<file path="src/rtl/col_sense_ctrl_pkg.sv">
`default_nettype none
// ============================================================================
//  Module      : col_sense_ctrl_pkg
//  Description : Shared types and constants for the column sense controller:
//                read-sequence state encoding, column width, default phase
//                lengths and phase counter width.
//  Revision    : 1.0 - initial release
// ============================================================================
package col_sense_ctrl_pkg;

    localparam int unsigned c_col_w       = 8;
    localparam int unsigned c_cnt_w       = 4;
    localparam int unsigned c_pre_cyc_def = 2;
    localparam int unsigned c_dev_cyc_def = 3;

    typedef enum logic [2:0] {
        IDLE  = 3'd0,
        PRE   = 3'd1,
        DEV   = 3'd2,
        SENSE = 3'd3,
        LATCH = 3'd4
    } state_t;

endpackage
`default_nettype wire

</file>
<file path="src/rtl/col_sense_ctrl_resolve.sv">
`default_nettype none
// ============================================================================
//  Module      : col_resolve
//  Description : Combinational per-column resolution of digitized BL/BLB
//                pairs into a data bit; equal levels mark the column as
//                unresolved, force its bit to 0 and raise the error flag.
//  Revision    : 1.0 - initial release
// ============================================================================
module col_resolve
    import col_sense_ctrl_pkg::*;
#(
    parameter int unsigned WIDTH = c_col_w
) (
    input  logic [WIDTH-1:0] i_bl,
    input  logic [WIDTH-1:0] i_blb,
    output logic [WIDTH-1:0] o_data,
    output logic             o_err
);

    logic [WIDTH-1:0] w_unres;

    for (genvar i = 0; i < WIDTH; i++) begin : g_col
        // A differential pair reads 1 only for BL high / BLB low.
        assign o_data[i]  = i_bl[i] & ~i_blb[i];
        assign w_unres[i] = ~(i_bl[i] ^ i_blb[i]);
    end

    assign o_err = |w_unres;

endmodule
`default_nettype wire

</file>
<file path="src/rtl/col_sense_ctrl.sv">
`default_nettype none
// ============================================================================
//  Module      : col_sense_ctrl
//  Description : Column read sequencer: precharge, bitline development,
//                sense and latch phases with registered control outputs,
//                registered read data and an unresolved-column error flag.
//  Revision    : 1.0 - initial release
// ============================================================================
module col_sense_ctrl
    import col_sense_ctrl_pkg::*;
#(
    parameter int unsigned PRE_CYC = c_pre_cyc_def,
    parameter int unsigned DEV_CYC = c_dev_cyc_def
) (
    input  logic               clk,
    input  logic               rst_n,
    input  logic               cs,
    input  logic               r_en,
    input  logic [c_col_w-1:0] BL,
    input  logic [c_col_w-1:0] BLB,
    output logic               pre_n,
    output logic               wl_en,
    output logic               sa_en,
    output logic [c_col_w-1:0] data_out,
    output logic               valid,
    output logic               err,
    output logic               busy
);

    localparam logic [c_cnt_w-1:0] c_pre_last = c_cnt_w'(PRE_CYC - 1);
    localparam logic [c_cnt_w-1:0] c_dev_last = c_cnt_w'(DEV_CYC - 1);

    state_t               r_state;
    state_t               w_state_nxt;
    logic [c_cnt_w-1:0]   r_cnt;
    logic [c_cnt_w-1:0]   w_cnt_nxt;
    logic                 w_sample;
    logic [c_col_w-1:0]   w_col_data;
    logic                 w_col_err;

    col_resolve #(
        .WIDTH (c_col_w)
    ) u_col_resolve (
        .i_bl   (BL),
        .i_blb  (BLB),
        .o_data (w_col_data),
        .o_err  (w_col_err)
    );

    // State and phase counter registers.
    always_ff @(posedge clk) begin
        if (!rst_n) begin
            r_state <= IDLE;
            r_cnt   <= '0;
        end else begin
            r_state <= w_state_nxt;
            r_cnt   <= w_cnt_nxt;
        end
    end

    // Next-state logic; the counter restarts at zero on every phase change
    // and a dropped chip select aborts any active phase back to IDLE.
    always_comb begin
        w_state_nxt = r_state;
        w_cnt_nxt   = '0;
        w_sample    = 1'b0;
        case (r_state)
            IDLE: begin
                if (cs && r_en) w_state_nxt = PRE;
            end
            PRE: begin
                if (!cs)                     w_state_nxt = IDLE;
                else if (r_cnt == c_pre_last) w_state_nxt = DEV;
                else                          w_cnt_nxt   = r_cnt + 1'b1;
            end
            DEV: begin
                if (!cs)                     w_state_nxt = IDLE;
                else if (r_cnt == c_dev_last) w_state_nxt = SENSE;
                else                          w_cnt_nxt   = r_cnt + 1'b1;
            end
            SENSE: begin
                if (!cs) begin
                    w_state_nxt = IDLE;
                end else begin
                    w_state_nxt = LATCH;
                    w_sample    = 1'b1;
                end
            end
            LATCH:   w_state_nxt = IDLE;
            default: w_state_nxt = IDLE;
        endcase
    end

    // Outputs are decoded from the next state so they are registered yet
    // line up with the state they describe; wordline and precharge are
    // mutually exclusive by construction, abort included.
    always_ff @(posedge clk) begin
        if (!rst_n) begin
            pre_n    <= 1'b1;
            wl_en    <= 1'b0;
            sa_en    <= 1'b0;
            data_out <= '0;
            valid    <= 1'b0;
            err      <= 1'b0;
            busy     <= 1'b0;
        end else begin
            pre_n <= (w_state_nxt != PRE);
            wl_en <= (w_state_nxt == DEV) || (w_state_nxt == SENSE);
            sa_en <= (w_state_nxt == SENSE);
            valid <= w_sample;
            err   <= w_sample & w_col_err;
            busy  <= (w_state_nxt != IDLE);
            if (w_sample) data_out <= w_col_data;
        end
    end

endmodule
`default_nettype wire

</file>
<file path="config.mk">
export PLATFORM = asap7
export DESIGN_NAME = col_sense_ctrl
export DESIGN_NICKNAME = d
export VERILOG_FILES = /design/src/rtl/col_sense_ctrl_pkg.sv /design/src/rtl/col_sense_ctrl_resolve.sv /design/src/rtl/col_sense_ctrl.sv
export SDC_FILE = /design/constraint.sdc
export NUM_CORES = 1
export LEC_CHECK = 0
export ABC_CLOCK_PERIOD_IN_PS = 186
export BUFFER_PORTS_ARGS = -buffer_cell BUFx4_ASAP7_75t_R
export CORE_ASPECT_RATIO = 0.75
export CORE_MARGIN = 0.5
export CORE_UTILIZATION = 45
export CORNER = BC
export DETAILED_ROUTE_END_ITERATION = 12
export PLACE_DENSITY = 0.73
export REMOVE_ABC_BUFFERS = 1
export SLEW_MARGIN = 20
export SYNTH_ARGS = -nofsm -noshare
export SYNTH_HDL_FRONTEND = slang
export SYNTH_SLANG_ARGS = --single-unit
</file>
<file path="constraint.sdc">
# times in ps, capacitances in fF
create_clock -name clk -period 186 [get_ports clk]
set_input_delay 37.2 -clock clk [delete_from_list [all_inputs] [get_ports clk]]
set_output_delay 37.2 -clock clk [all_outputs]
set_load 2 [all_outputs]
</file>
# --- Word level (Yosys, flattened, before mapping) ---
# Cells that the tools add are included.
op_classes:
  n_eq_ne: 8
  n_reduce_logical: 5
  bitwise: 33
  muxes: 14
  addsub: 1
op_table:
  columns: ["operator", "count"]
  rows:
  - ["two-way mux 3 bit", 6]
  - ["two-way mux 4 bit", 4]
  - ["NOT 1 bit", 16]
  - ["equality test 3 x 2 -> 1 bit, second input constant", 4]
  - ["one-hot mux 3 bit (4 select lines)", 1]
  - ["bitwise AND 1 bit", 9]
  - ["one-hot mux 4 bit (2 select lines)", 1]
  - ["OR reduction 8 bit", 1]
  - ["bitwise XOR 1 bit", 8]
  - ["adder 4 x 1 -> 4 bit, second input constant", 1]
  - ["equality test 4 x 1 -> 1 bit, second input constant", 1]
  - ["equality test 4 x 2 -> 1 bit, second input constant", 1]
  - ["equality test 3 x 1 -> 1 bit, second input constant", 1]
  - ["zero test 3 bit", 1]
  - ["inequality test 3 x 1 -> 1 bit, second input constant", 1]
  - ["nonzero test 3 bit", 1]
  - ["two-way mux 1 bit", 2]
  - ["logical AND 1 bit", 1]
  - ["logical OR 1 bit", 1]
totals:
  input_bits: 20
  register_bits: 21
  output_inout_bits: 14
  elab_cells: 70

# --- Logic depth before layout (Yosys ltp) ---
# Gate-level depths: netlist of run 1.
depth:
  depth_word: 6
  ltp_mapped: 6
  depth_no_buf: 5

# --- Hierarchy ---
# Synthesis of run 1 repeated with hierarchy kept, for this count alone.
hier_totals:
  cells_unflattened: 112
  hier_area_um2: 14.230
by_module_without_submodules:
  columns: ["mod", "seq_area_each_um2", "n_inst", "cells_each", "area_each_um2"]
  rows:
  - ["col_sense_ctrl", 5.540, 1, 85, 11.416]
  - ["col_resolve", 0.000, 1, 27, 2.814]

# --- Least setup slack after synthesis of run 1 ---
# Ideal clock, no wire load.
synth_timing:
  kind: "register to register"
  from: "reg r_cnt[2]"
  to: "reg busy"
  arrival_time_ps: 146.0
  required_time_ps: 177.2
  period_less_slack_ps: 154.8
  stages_incl_launch_ff: 6
  setup_time_ps: 8.8
  setup_slack_ps: 31.2
  path_cell_list: "DFFHQNx1 NAND2x2 OR3x1 AO32x1 OA21x2 OR3x2"
synth_between:
  elab_chain_cells: 5
  elab_cells_between_ends: 8
synth_lines:
  columns: ["element", "line_no", "source"]
  rows:
  - ["start: declaration", "col_sense_ctrl.sv:35", "logic [c_cnt_w-1:0] r_cnt;"]
  - ["start signal: assignment", "col_sense_ctrl.sv:57", "r_cnt <= w_cnt_nxt;"]
  - ["equality test 4 x 2 -> 1 bit or equality test 4 x 1 -> 1 bit (tied branches)", "col_sense_ctrl.sv:78, col_sense_ctrl.sv:73", null]
  - ["two-way mux 3 bit (on tied branches)", "col_sense_ctrl.sv:78, col_sense_ctrl.sv:73", null]
  - ["two-way mux 3 bit (on tied branches)", "col_sense_ctrl.sv:77, col_sense_ctrl.sv:72", null]
  - ["one-hot mux 3 bit (4 select lines) *", "col_sense_ctrl.sv:67", "case (r_state)"]
  - ["nonzero test 3 bit *", "col_sense_ctrl.sv:112", "busy <= (w_state_nxt != IDLE);"]
  - ["end signal: assignment", "col_sense_ctrl.sv:112", null]
  - ["end: declaration", "col_sense_ctrl.sv:27", "output logic busy"]
# Mark *: on every way between the ends. The rest lies on a longest branch, timed or not.
# A chain may end at the register's enable or synchronous reset.

# --- Worst setup path in the final report of run 1 ---
# Same ends and word-level chain as after synthesis.

==> metrics.csv, run 1 <==
stage,metric,value,unit
timing,FMAX,6.34,GHz
die,number of placement rows,17,
worst_setup_path,CP peak stage delay,56,ps
worst_setup_path,Worst path top cell family by delay,flip-flops,
synthesis,Yosys reg bits,19,
job,# Max-Cap Violations,0,
timing,Final Hold Vio Count,0,
cts,"Reg clk slew, reported paths",25,ps
global_routing,grt ovf,0,
worst_setup_path,CP endpoint kind,register,
synthesis,netlist area before placement,13.3,µm²
worst_setup_path,"Max stage delay cell, worst path",DFFHQNx1,
cts,buffer count from post-CTS setup fixing,0,
synthesis,Commonest cells post-synth,"INVx1 (24), DFFHQNx1 (19), AO21x1 (11), OA211x2 (10), XNOR2x2 (8)",
route,detailed-routing wirelength on M2,96,µm
hold_path,Worst Hold Class,in2reg,
die,area of the placeable core,28.5,µm²
timing,setup skew after layout,2.60,ps
route,wire per inst,1.31,µm
timing,unrepaired setup endpoints after global routing,no,
die,die outline area,41.6,µm²
synthesis,Synth Area per Inst,0.128,µm²
synthesis,total of warnings raised by yosys,1,
route,M4 WL post-DR,18,µm
worst_setup_path,crit path launch type,register,
synthesis,fraction of synthesis flops using an asynchronous set or reset pin,0,%
worst_setup_path,highest net fanout along the worst path,5,
worst_setup_path,Required @ worst endpoint,221,ps
global_routing,global-route usage over all layers,7.61,%
die,Horiz. Die Dim,7.29,µm
layout,Syn-to-layout area delta,36.2,%
layout,number of nets in the finished design,162,
die,Initial Utilization,46.8,%
synthesis,cell types with the largest area share after synthesis,"DFFHQNx1 (42%), XNOR2x2 (9.6%), OA211x2 (8.7%), INVx1 (7.9%), AO21x1 (7.2%)",
synthesis,post-synth cell types,25,
global_routing,number of global-route vias before repair,986,
worst_setup_path,worst path buffer plus inverter count,0,
place,post-detail-place hpwl,191,µm
route,Via density,5.78,
route,number of DRC markers after the initial detailed-route iteration,16,
worst_setup_path,slack of the worst reg-to-reg path,28,ps
pwr,Power per Cell Area,16700,mW/mm²
timing,relative slew slack,86.4,%
synthesis,most frequent cell after synthesis,INVx1,
route,M3 routed wirelength,104,µm
die,Top-Level Pins,34,
cts,H-tree depth,1,
timing,crit share post-route,84.8,%
route,aggregate routed wire length,230,µm
synthesis,fraction of post-synthesis cell area in the top cell type by area,41.5,%
cts,Inserted Clock Buffers,3,
route,number of nets with antenna violations after routing,0,
route,total via count in the routed design,1011,
route,topmost layer with routed signal wires,M5,
global_routing,maximum number of pins on one net before global-route repair,14,
timing,slew at the pin closest to its max-slew limit,43.5,ps
timing,Total Neg Setup Slack,0,ps
timing,Max Transition Viols Final,0,
route,first-pass iteration count of the detailed router,2,
place,count of port buffers added during placement,33,
layout,fraction of final layout cells with drive strength greater than 1,51.1,%
cts,CTS-repair resized insts,0,
synthesis,library cell with the largest summed area after synthesis,DFFHQNx1,
cts,clk sinks,19,
pwr,Worst IR Drop VDD,4.95,mV
worst_setup_path,critical path cell sequence,NAND2x2 -> OR3x1 -> AO32x1 -> OA21x2 -> OR3x2,
worst_setup_path,worst setup path category,reg2reg,
cts,number of buffers between clock root and the deepest sink,2,
layout,diode insertion count for antenna repair,0,
layout,Final Instance Area,18.2,µm²
route,remaining routing DRC violations,0,
synthesis,synthesized instance count,104,
cts,clock tree root driver cell,BUFx2,
timing,tightest hold margin,19.2,ps
pwr,Leak Pwr,12.9,nW
cts,total of hold buffers inserted after clock tree synthesis,0,
synthesis,portion of the post-synthesis area used by sequential elements,41.5,%
timing,Period minus WS final,158,ps
layout,fill cell count,144,
global_routing,global-route wire length before repair,389,µm
cts,clock tree from TritonCTS,done,
synthesis,leading register cell type out of synthesis,DFFHQNx1,
cts,clock latency of the later-clocked register in the worst-skew pair,34,ps
worst_setup_path,Critical Path AT,193,ps
timing,Final Setup Violations,0,
place,instance area at placement,17.7,µm²
die,vertical die dimension,5.72,µm
status,run status,finished clean,
place,gpl congestion,0.498,
## through the flow
stage / setup WS [ps] / total power [mW] / utilization (%) / instances
2_1_floorplan: 24.5 / 0.181 / - / 102
3_3_place_gp: 20.0 / 0.202 / 62.1 / 171
3_5_place_dp: 18.9 / 0.203 / 62.1 / 171
4_1_cts: 29.2 / 0.304 / 63.7 / 175
5_1_grt: 25.4 / 0.310 / 63.7 / 175
6_report: 28.2 / 0.303 / 63.7 / 175
## state kept, by name, summed over array words and instances, names as in the netlist
signal,count
data_out,8
r_cnt,4
r_state,3
busy,1
err,1
pre_n,1
sa_en,1
## final timing paths
kind,cells after the start,end,startpoint
min,2,r_cnt[0]$_SDFF_PN0_,cs
max,5,busy$_SDFF_PN0_,r_cnt[2]$_SDFF_PN0_
max reg2reg,5,busy$_SDFF_PN0_,r_cnt[2]$_SDFF_PN0_
min reg2reg,1,r_cnt[0]$_SDFF_PN0_,r_cnt[0]$_SDFF_PN0_
## layout by cell type (no fill, tap or decap), drive strengths merged, types with 3 or more instances in the layout
| master | instances |
|---|---|
| AO21 | 11 |
| OR3 | 4 |
| BUF | 39 |
| OA21 | 3 |
| AND2 | 3 |
| OR4 | 3 |
| DFFHQN | 19 |
| INV | 27 |
| OA211 | 10 |
| XNOR2 | 8 |
| AND3 | 6 |
## worst reg2reg max path, stage delays in order (launching register included)
cell and delay (ps):
DFFHQNx1 56, NAND2x2 12, OR3x1 22, AO32x1 26, OA21x2 20, OR3x2 23
## where the power goes
| group | leakage, nW | total (mW) | internal [mW] | switching (mW) |
|---|---|---|---|---|
| registers | 3.10 | 0.155 | 0.154 | 0.00111 |
| clock network | 0.359 | 0.107 | 0.0581 | 0.0489 |
| logic | 9.46 | 0.0407 | 0.0269 | 0.0137 |
## per-layer routing
metal	track usage, %	vias to the layer above
M1	-	418
M7	0	-
M2	17.3	511
M3	13.4	60
M5	3.40	0
M4	3.75	22
M6	0	0
## final cells by class
class,count,area (µm²),share of cell area (%)
tap,34,0.991,5.46
sequential,19,5.54,30.5
multi-input combinational,56,6.40,35.2
inverter,27,1.24,6.82
timing repair buffer,35,3.54,19.5
clock buffer,4,0.452,2.49
## logic make-up after synthesis
family,share of synthesized area (%)
and+or+nand+nor,17.2
AOI/OAI and AO/OA,20.0
buffers and inverters,10.5
DFF,41.5
xor gates and xnor gates,10.8
Note: power is estimated with default switching activity, not from simulation.
==> inputs of run 2 (changes only) <==
--- a/config.mk
+++ b/config.mk
@@ -5,7 +5,7 @@
 export SDC_FILE = /design/constraint.sdc
 export NUM_CORES = 1
 export LEC_CHECK = 0
-export ABC_CLOCK_PERIOD_IN_PS = 186
+export ABC_CLOCK_PERIOD_IN_PS = 155
 export BUFFER_PORTS_ARGS = -buffer_cell BUFx4_ASAP7_75t_R
 export CORE_ASPECT_RATIO = 0.75
 export CORE_MARGIN = 0.5
==> constraint.sdc (replaced) <==
# times in ps, capacitances in fF
create_clock -name clk -period 155 [get_ports clk]
set_input_delay 31 -clock clk [delete_from_list [all_inputs] [get_ports clk]]
set_output_delay 31 -clock clk [all_outputs]
set_load 2 [all_outputs]
==> run 2 against run 1 <==
Largest power group unchanged. Sequential share of layout area decreased by 1.2 points. Critical endpoint is now data_out[4]$_SDFFE_PN0P_. First-iteration DRC count increased by 44%. Hold slack got worse by 7.0 ps. Maximum frequency increased by 2.0%. Power increased by 21%. Non-clock buffer count increased by 7. Largest cell class unchanged. Clock skew increased by 0.38 ps. Via count decreased by 0.20%. Sequential power increased by 21%. Clock-buffer cell count unchanged. Flip-flop and latch count unchanged.
==> metrics.csv, run 2 (synthesis gave the netlist of run 1 again) <==
stage,metric,value,unit
cts,clock tree from TritonCTS,done,
timing,unrepaired setup endpoints after global routing,yes,
cts,Inserted Clock Buffers,3,
layout,Syn-to-layout area delta,41.6,%
global_routing,number of global-route vias before repair,1035,
timing,crit share post-route,99.7,%
pwr,Internal Dissipation,0.288,mW
global_routing,maximum number of pins on one net before global-route repair,14,
worst_setup_path,crit path launch type,register,
timing,FMAX,6.47,GHz
worst_setup_path,worst setup path category,reg2reg,
layout,number of nets in the finished design,169,
die,die outline area,41.6,µm²
worst_setup_path,CP endpoint kind,register,
cts,clock tree root driver cell,BUFx2,
hold_path,Hold Startpoint,cs,
route,wire per inst,1.26,µm
layout,fraction of final layout cells with drive strength greater than 1,53.4,%
timing,setup skew after layout,2.98,ps
cts,number of buffers between clock root and the deepest sink,2,
pwr,clock power share,35.6,%
die,area of the placeable core,28.5,µm²
cts,buffer count from post-CTS setup fixing,0,
timing,Max Transition Viols Final,0,
global_routing,grt ovf,0,
worst_setup_path,highest net fanout along the worst path,4,
worst_setup_path,cell depth of the worst flop-to-flop path,5,
die,Top-Level Pins,34,
timing,slack of the critical path,0.407,ps
hold_path,worst min-delay path endpoint,r_cnt[0]$_SDFF_PN0_,
pwr,Leak Pwr,14.0,nW
route,aggregate routed wire length,230,µm
route,remaining routing DRC violations,0,
layout,area of the multi-input gates,6.40,µm²
place,instance area at placement,18.4,µm²
worst_setup_path,critical path cell sequence,INVx2 -> OR4x1 -> BUFx3 -> AO21x1 -> OA211x2,
pwr,fraction of power consumed by combinational cells,13.6,%
worst_setup_path,"Max stage delay cell, worst path",DFFHQNx1,
route,first-pass iteration count of the detailed router,2,
die,number of placement rows,17,
worst_setup_path,end of the worst register-to-register path,data_out[4]$_SDFFE_PN0P_,
die,Horiz. Die Dim,7.29,µm
layout,register bank with the most flops,data_out,
route,total via count in the routed design,1009,
die,vertical die dimension,5.72,µm
pwr,relative contribution of sequential cells to total power,50.8,%
worst_setup_path,slack of the worst reg-to-reg path,0.4,ps
cts,clk sinks,19,
timing,Final Setup Violations,0,
worst_setup_path,Required @ worst endpoint,189,ps
global_routing,global-route usage over all layers,7.65,%
cts,"Reg clk slew, reported paths",26,ps
route,number of DRC markers after the initial detailed-route iteration,23,
layout,registers with the most flip-flops,"data_out x8, r_cnt x4, r_state x3",
layout,most common library cell in the layout ignoring fill and taps,BUFx4,
route,number of nets with antenna violations after routing,0,
pwr,Worst IR Drop VDD,4.34,mV
layout,Final Instance Area,18.9,µm²
global_routing,global-route wire length before repair,401,µm
place,gpl congestion,0.495,
layout,fill cell count,149,
job,# Max-Cap Violations,0,
place,post-detail-place hpwl,190,µm
layout,flip-flop count of the largest register after layout,8,
pwr,total net switching power,0.0787,mW
pwr,Power per Cell Area,19400,mW/mm²
layout,diode insertion count for antenna repair,0,
timing,Final Hold Vio Count,0,
hold_path,hold-critical path depth,2,
worst_setup_path,startpoint of the most critical register-to-register path,r_state[2]$_SDFF_PN0_,
place,minimum setup slack after placement,-5.18,ps
cts,H-tree depth,1,
worst_setup_path,CP peak stage delay,51,ps
layout,most used cells in the layout excluding fill and tap cells,"BUFx4 (33), INVx1 (24), DFFHQNx1 (19), AO21x1 (11), OA211x2 (10)",
status,run status,finished clean,
route,Via density,5.54,
die,Initial Utilization,46.8,%
hold_path,Worst Hold Class,in2reg,
timing,tightest hold margin,12.3,ps
place,count of port buffers added during placement,33,
worst_setup_path,Critical Path AT,189,ps
layout,Final Util,66.3,%
timing,Period minus WS final,155,ps
timing,relative slew slack,85.9,%
layout,Storage cell area,5.54,µm²
timing,slew at the pin closest to its max-slew limit,45.1,ps
cts,clock latency of the later-clocked register in the worst-skew pair,35,ps
pwr,switching part of the total,21.4,%
run 2: power groups by stage:
| stage | logic, mW | clock network (mW) | registers, mW |
|---|---|---|---|
| 5_1_grt | 0.0519 | 0.137 | 0.187 |
| 2_1_floorplan | 0.0233 | 0 | 0.194 |
| 6_report | 0.0499 | 0.131 | 0.187 |
| 3_5_place_dp | 0.0501 | 0 | 0.194 |
| 3_3_place_gp | 0.0496 | 0 | 0.194 |
| 4_1_cts | 0.0501 | 0.131 | 0.187 |
run 2: what timing repair did:
action                     in CTS  in global routing
setup endpoints to repair       0                  8
hold buffers                    0                  0
gates resized for setup         0                  0
run 2: worst max path at each step:
stage	from	endpoint	slack, ps	cells past startpoint
finish	r_state[2]$_SDFF_PN0_	data_out[4]$_SDFFE_PN0P_	0.4	5
global route	r_state[2]$_SDFF_PN0_	data_out[0]$_SDFFE_PN0P_	-3	5
CTS	r_state[2]$_SDFF_PN0_	data_out[4]$_SDFFE_PN0P_	0.9	5
detailed placement	cs	data_out[3]$_SDFFE_PN0P_	-5	6
global placement	cs	data_out[4]$_SDFFE_PN0P_	-4	6
floorplan	r_state[2]$_SDFF_PN0_	err$_SDFF_PN0_	-7	5
run 2: final cells by class:
type / count / share of cell area, %
Sequential cell: 19 / 29.3
Timing Repair Buffer: 42 / 22.6
Inverter: 27 / 6.56
Multi-Input combinational cell: 56 / 33.9
Clock buffer: 4 / 2.39
Tap cell: 34 / 5.25
run 2: routing by layer:
| layer | track usage (%) | vias up | wire length, µm |
|---|---|---|---|
| M1 | - | 432 | - |
| M2 | 18.2 | 503 | 95 |
| M3 | 13.7 | 50 | 108 |
| M4 | 2.29 | 22 | 15 |
| M5 | 3.83 | 2 | 10 |
| M6 | 0 | 0 | 0 |
| M7 | 0 | - | 0 |
run 2: critical path: cells and delay by family (launching register included):
family	cells	cell delay, ps
flops	1	51
buf+inv	2	29
simple gates	1	33
compound gates	2	40
run 2: through the flow:
stage / setup TNS, ps / cells / power (mW)
final: 0 / 182 / 0.367
after global routing: -20.0 / 182 / 0.375
after floorplan: -9.65 / 102 / 0.217
after detailed placement: -39.9 / 178 / 0.244
after global placement: -28.1 / 178 / 0.244
after CTS: 0 / 182 / 0.368
==> inputs of run 3 (changes only) <==
--- a/config.mk
+++ b/config.mk
@@ -12,9 +12,8 @@
 export CORE_UTILIZATION = 45
 export CORNER = BC
 export DETAILED_ROUTE_END_ITERATION = 12
-export PLACE_DENSITY = 0.73
+export PLACE_DENSITY = 0.81
 export REMOVE_ABC_BUFFERS = 1
-export SLEW_MARGIN = 20
 export SYNTH_ARGS = -nofsm -noshare
 export SYNTH_HDL_FRONTEND = slang
 export SYNTH_SLANG_ARGS = --single-unit
==> run 3 against run 2 <==
Via count increased by 0.40%. Core utilization decreased by 0.97 points. Flip-flop and latch count unchanged. Final area decreased by 1.5%. Non-clock buffer count decreased by 3. Largest cell class unchanged. Largest power group unchanged.
==> metrics.csv, run 3 (synthesis gave the netlist of run 1 again) <==
stage,metric,value,unit
route,wire per inst,1.28,µm
worst_setup_path,end of the worst register-to-register path,busy$_SDFF_PN0_,
layout,diode insertion count for antenna repair,0,
timing,setup skew after layout,3.10,ps
place,count of placed standard cells including taps,175,
timing,relative slew slack,86.8,%
cts,H-tree depth,1,
cts,number of buffers between clock root and the deepest sink,2,
layout,number of non-filler instances in the completed layout,179,
place,count of port buffers added during placement,33,
place,minimum setup slack after placement,-1.74,ps
die,Initial Utilization,46.8,%
worst_setup_path,slack of the worst reg-to-reg path,0.6,ps
worst_setup_path,Worst path top cell family by delay,simple AND/OR/NAND/NOR gates,
worst_setup_path,critical path cell sequence,INVx1 -> AND3x1 -> AND5x1 -> OA21x2 -> OR3x2,
layout,number of nets in the finished design,166,
route,total via count in the routed design,1013,
route,remaining routing DRC violations,0,
route,M4 WL post-DR,23,µm
worst_setup_path,highest net fanout along the worst path,6,
status,run status,finished clean,
worst_setup_path,"Max stage delay cell, worst path",DFFHQNx1,
global_routing,number of global-route vias before repair,1021,
cts,clk sinks,19,
timing,Total Neg Setup Slack,0,ps
route,M3 routed wirelength,107,µm
worst_setup_path,CP endpoint kind,register,
cts,buffer count from post-CTS setup fixing,0,
route,number of DRC markers after the initial detailed-route iteration,33,
timing,Max Transition Viols Final,0,
place,instance area at placement,18.1,µm²
die,die outline area,41.6,µm²
die,vertical die dimension,5.72,µm
route,number of nets with antenna violations after routing,0,
layout,Syn-to-layout area delta,39.6,%
timing,unrepaired setup endpoints after global routing,no,
worst_setup_path,total stage count of the critical path,5,
layout,most common library cell in the layout ignoring fill and taps,BUFx4,
job,# Max-Cap Violations,0,
worst_setup_path,Worst setup startpoint,r_state[0]$_SDFF_PN0_,
cts,total of hold buffers inserted after clock tree synthesis,0,
global_routing,global-route wire length before repair,387,µm
cts,"Reg clk slew, reported paths",25,ps
cts,Inserted Clock Buffers,3,
layout,registers with the most flip-flops,"data_out x8, r_cnt x4, r_state x3",
route,Via density,5.66,
place,gpl congestion,0.500,
global_routing,global-route usage over all layers,7.37,%
die,Top-Level Pins,34,
worst_setup_path,Required @ worst endpoint,185,ps
timing,FMAX,6.48,GHz
timing,slack of the critical path,0.586,ps
route,first-pass iteration count of the detailed router,3,
worst_setup_path,cell depth of the worst flop-to-flop path,5,
cts,clock tree from TritonCTS,done,
worst_setup_path,worst setup path endpoint,busy$_SDFF_PN0_,
global_routing,grt ovf,0,
layout,fill cell count,145,
place,post-detail-place hpwl,193,µm
die,Horiz. Die Dim,7.29,µm
global_routing,maximum number of pins on one net before global-route repair,14,
die,number of placement rows,17,
worst_setup_path,worst setup path category,reg2reg,
worst_setup_path,startpoint of the most critical register-to-register path,r_state[0]$_SDFF_PN0_,
die,area of the placeable core,28.5,µm²
cts,clock latency of the later-clocked register in the worst-skew pair,35,ps
pwr,Power per Cell Area,19700,mW/mm²
worst_setup_path,Critical Path AT,185,ps
layout,Final Instance Area,18.6,µm²
cts,clock tree root driver cell,BUFx2,
layout,Final Util,65.3,%
timing,Period minus WS final,154,ps
layout,register bank with the most flops,data_out,
timing,slew at the pin closest to its max-slew limit,42.3,ps
layout,fraction of final layout cells with drive strength greater than 1,52.4,%
pwr,Worst IR Drop VDD,5.06,mV
layout,flip-flop count of the largest register after layout,8,
timing,Final Hold Vio Count,0,
worst_setup_path,CP peak stage delay,48,ps
worst_setup_path,worst path buffer plus inverter count,1,
route,aggregate routed wire length,229,µm
timing,Final Setup Violations,0,
hold_path,Worst Hold Class,in2reg,
pwr,Leak Pwr,13.6,nW
worst_setup_path,crit path launch type,register,
layout,most used cells in the layout excluding fill and tap cells,"BUFx4 (33), INVx1 (24), DFFHQNx1 (19), AO21x1 (11), OA211x2 (10)",
route,detailed-routing wirelength on M2,87,µm
timing,crit share post-route,99.6,%
run 3: report_power, final:
group	leakage [nW]	switching, mW	internal, mW
Combinational	10.2	0.0167	0.0330
Clock	0.359	0.0602	0.0698
Sequential	3.10	0.00130	0.185
run 3: metrics by stage:
step                      hold slack [ps]  power, mW
after CTS                            19.1      0.369
after global routing                 18.9      0.374
final                                19.3      0.366
after detailed placement             49.6      0.244
after global placement               50.2      0.243
after floorplan                      31.1      0.217
run 3: repair_timing:
action	in CTS	in global routing
gates resized for setup	0	3
endpoints found under the hold margin	0	0
endpoints found under the setup margin	0	1
run 3: final cells by class:
type	count	area, µm²	area share (%)
inverters	27	1.28	6.89
multi-input cells	56	6.40	34.4
clock buffers	4	0.452	2.43
well taps	34	0.991	5.32
flip-flops and latches	19	5.54	29.8
repair buffers	39	3.95	21.2
run 3: layer usage:
| layer | global-route usage (%) | vias up | part of all wire (%) |
|---|---|---|---|
| M5 | 3.19 | 0 | 4.4 |
| M2 | 16.3 | 510 | 38 |
| M1 | - | 426 | - |
| M6 | 0 | 0 | 0 |
| M4 | 3.13 | 24 | 10 |
| M7 | 0 | - | 0 |
| M3 | 13.8 | 53 | 47 |
run 3: how the worst min path moves through the flow:
| stage | start | to | slack (ps) | cells after the start |
|---|---|---|---|---|
| 2_1_floorplan | cs | r_cnt[0]$_SDFF_PN0_ | 31 | 1 |
| 3_3_place_gp | r_cnt[0]$_SDFF_PN0_ | r_cnt[0]$_SDFF_PN0_ | 50 | 1 |
| 3_5_place_dp | r_cnt[0]$_SDFF_PN0_ | r_cnt[0]$_SDFF_PN0_ | 50 | 1 |
| 4_1_cts | rst_n | r_cnt[0]$_SDFF_PN0_ | 19 | 2 |
| 5_1_grt | rst_n | r_cnt[0]$_SDFF_PN0_ | 19 | 2 |
| 6_report | rst_n | r_cnt[0]$_SDFF_PN0_ | 19 | 2 |
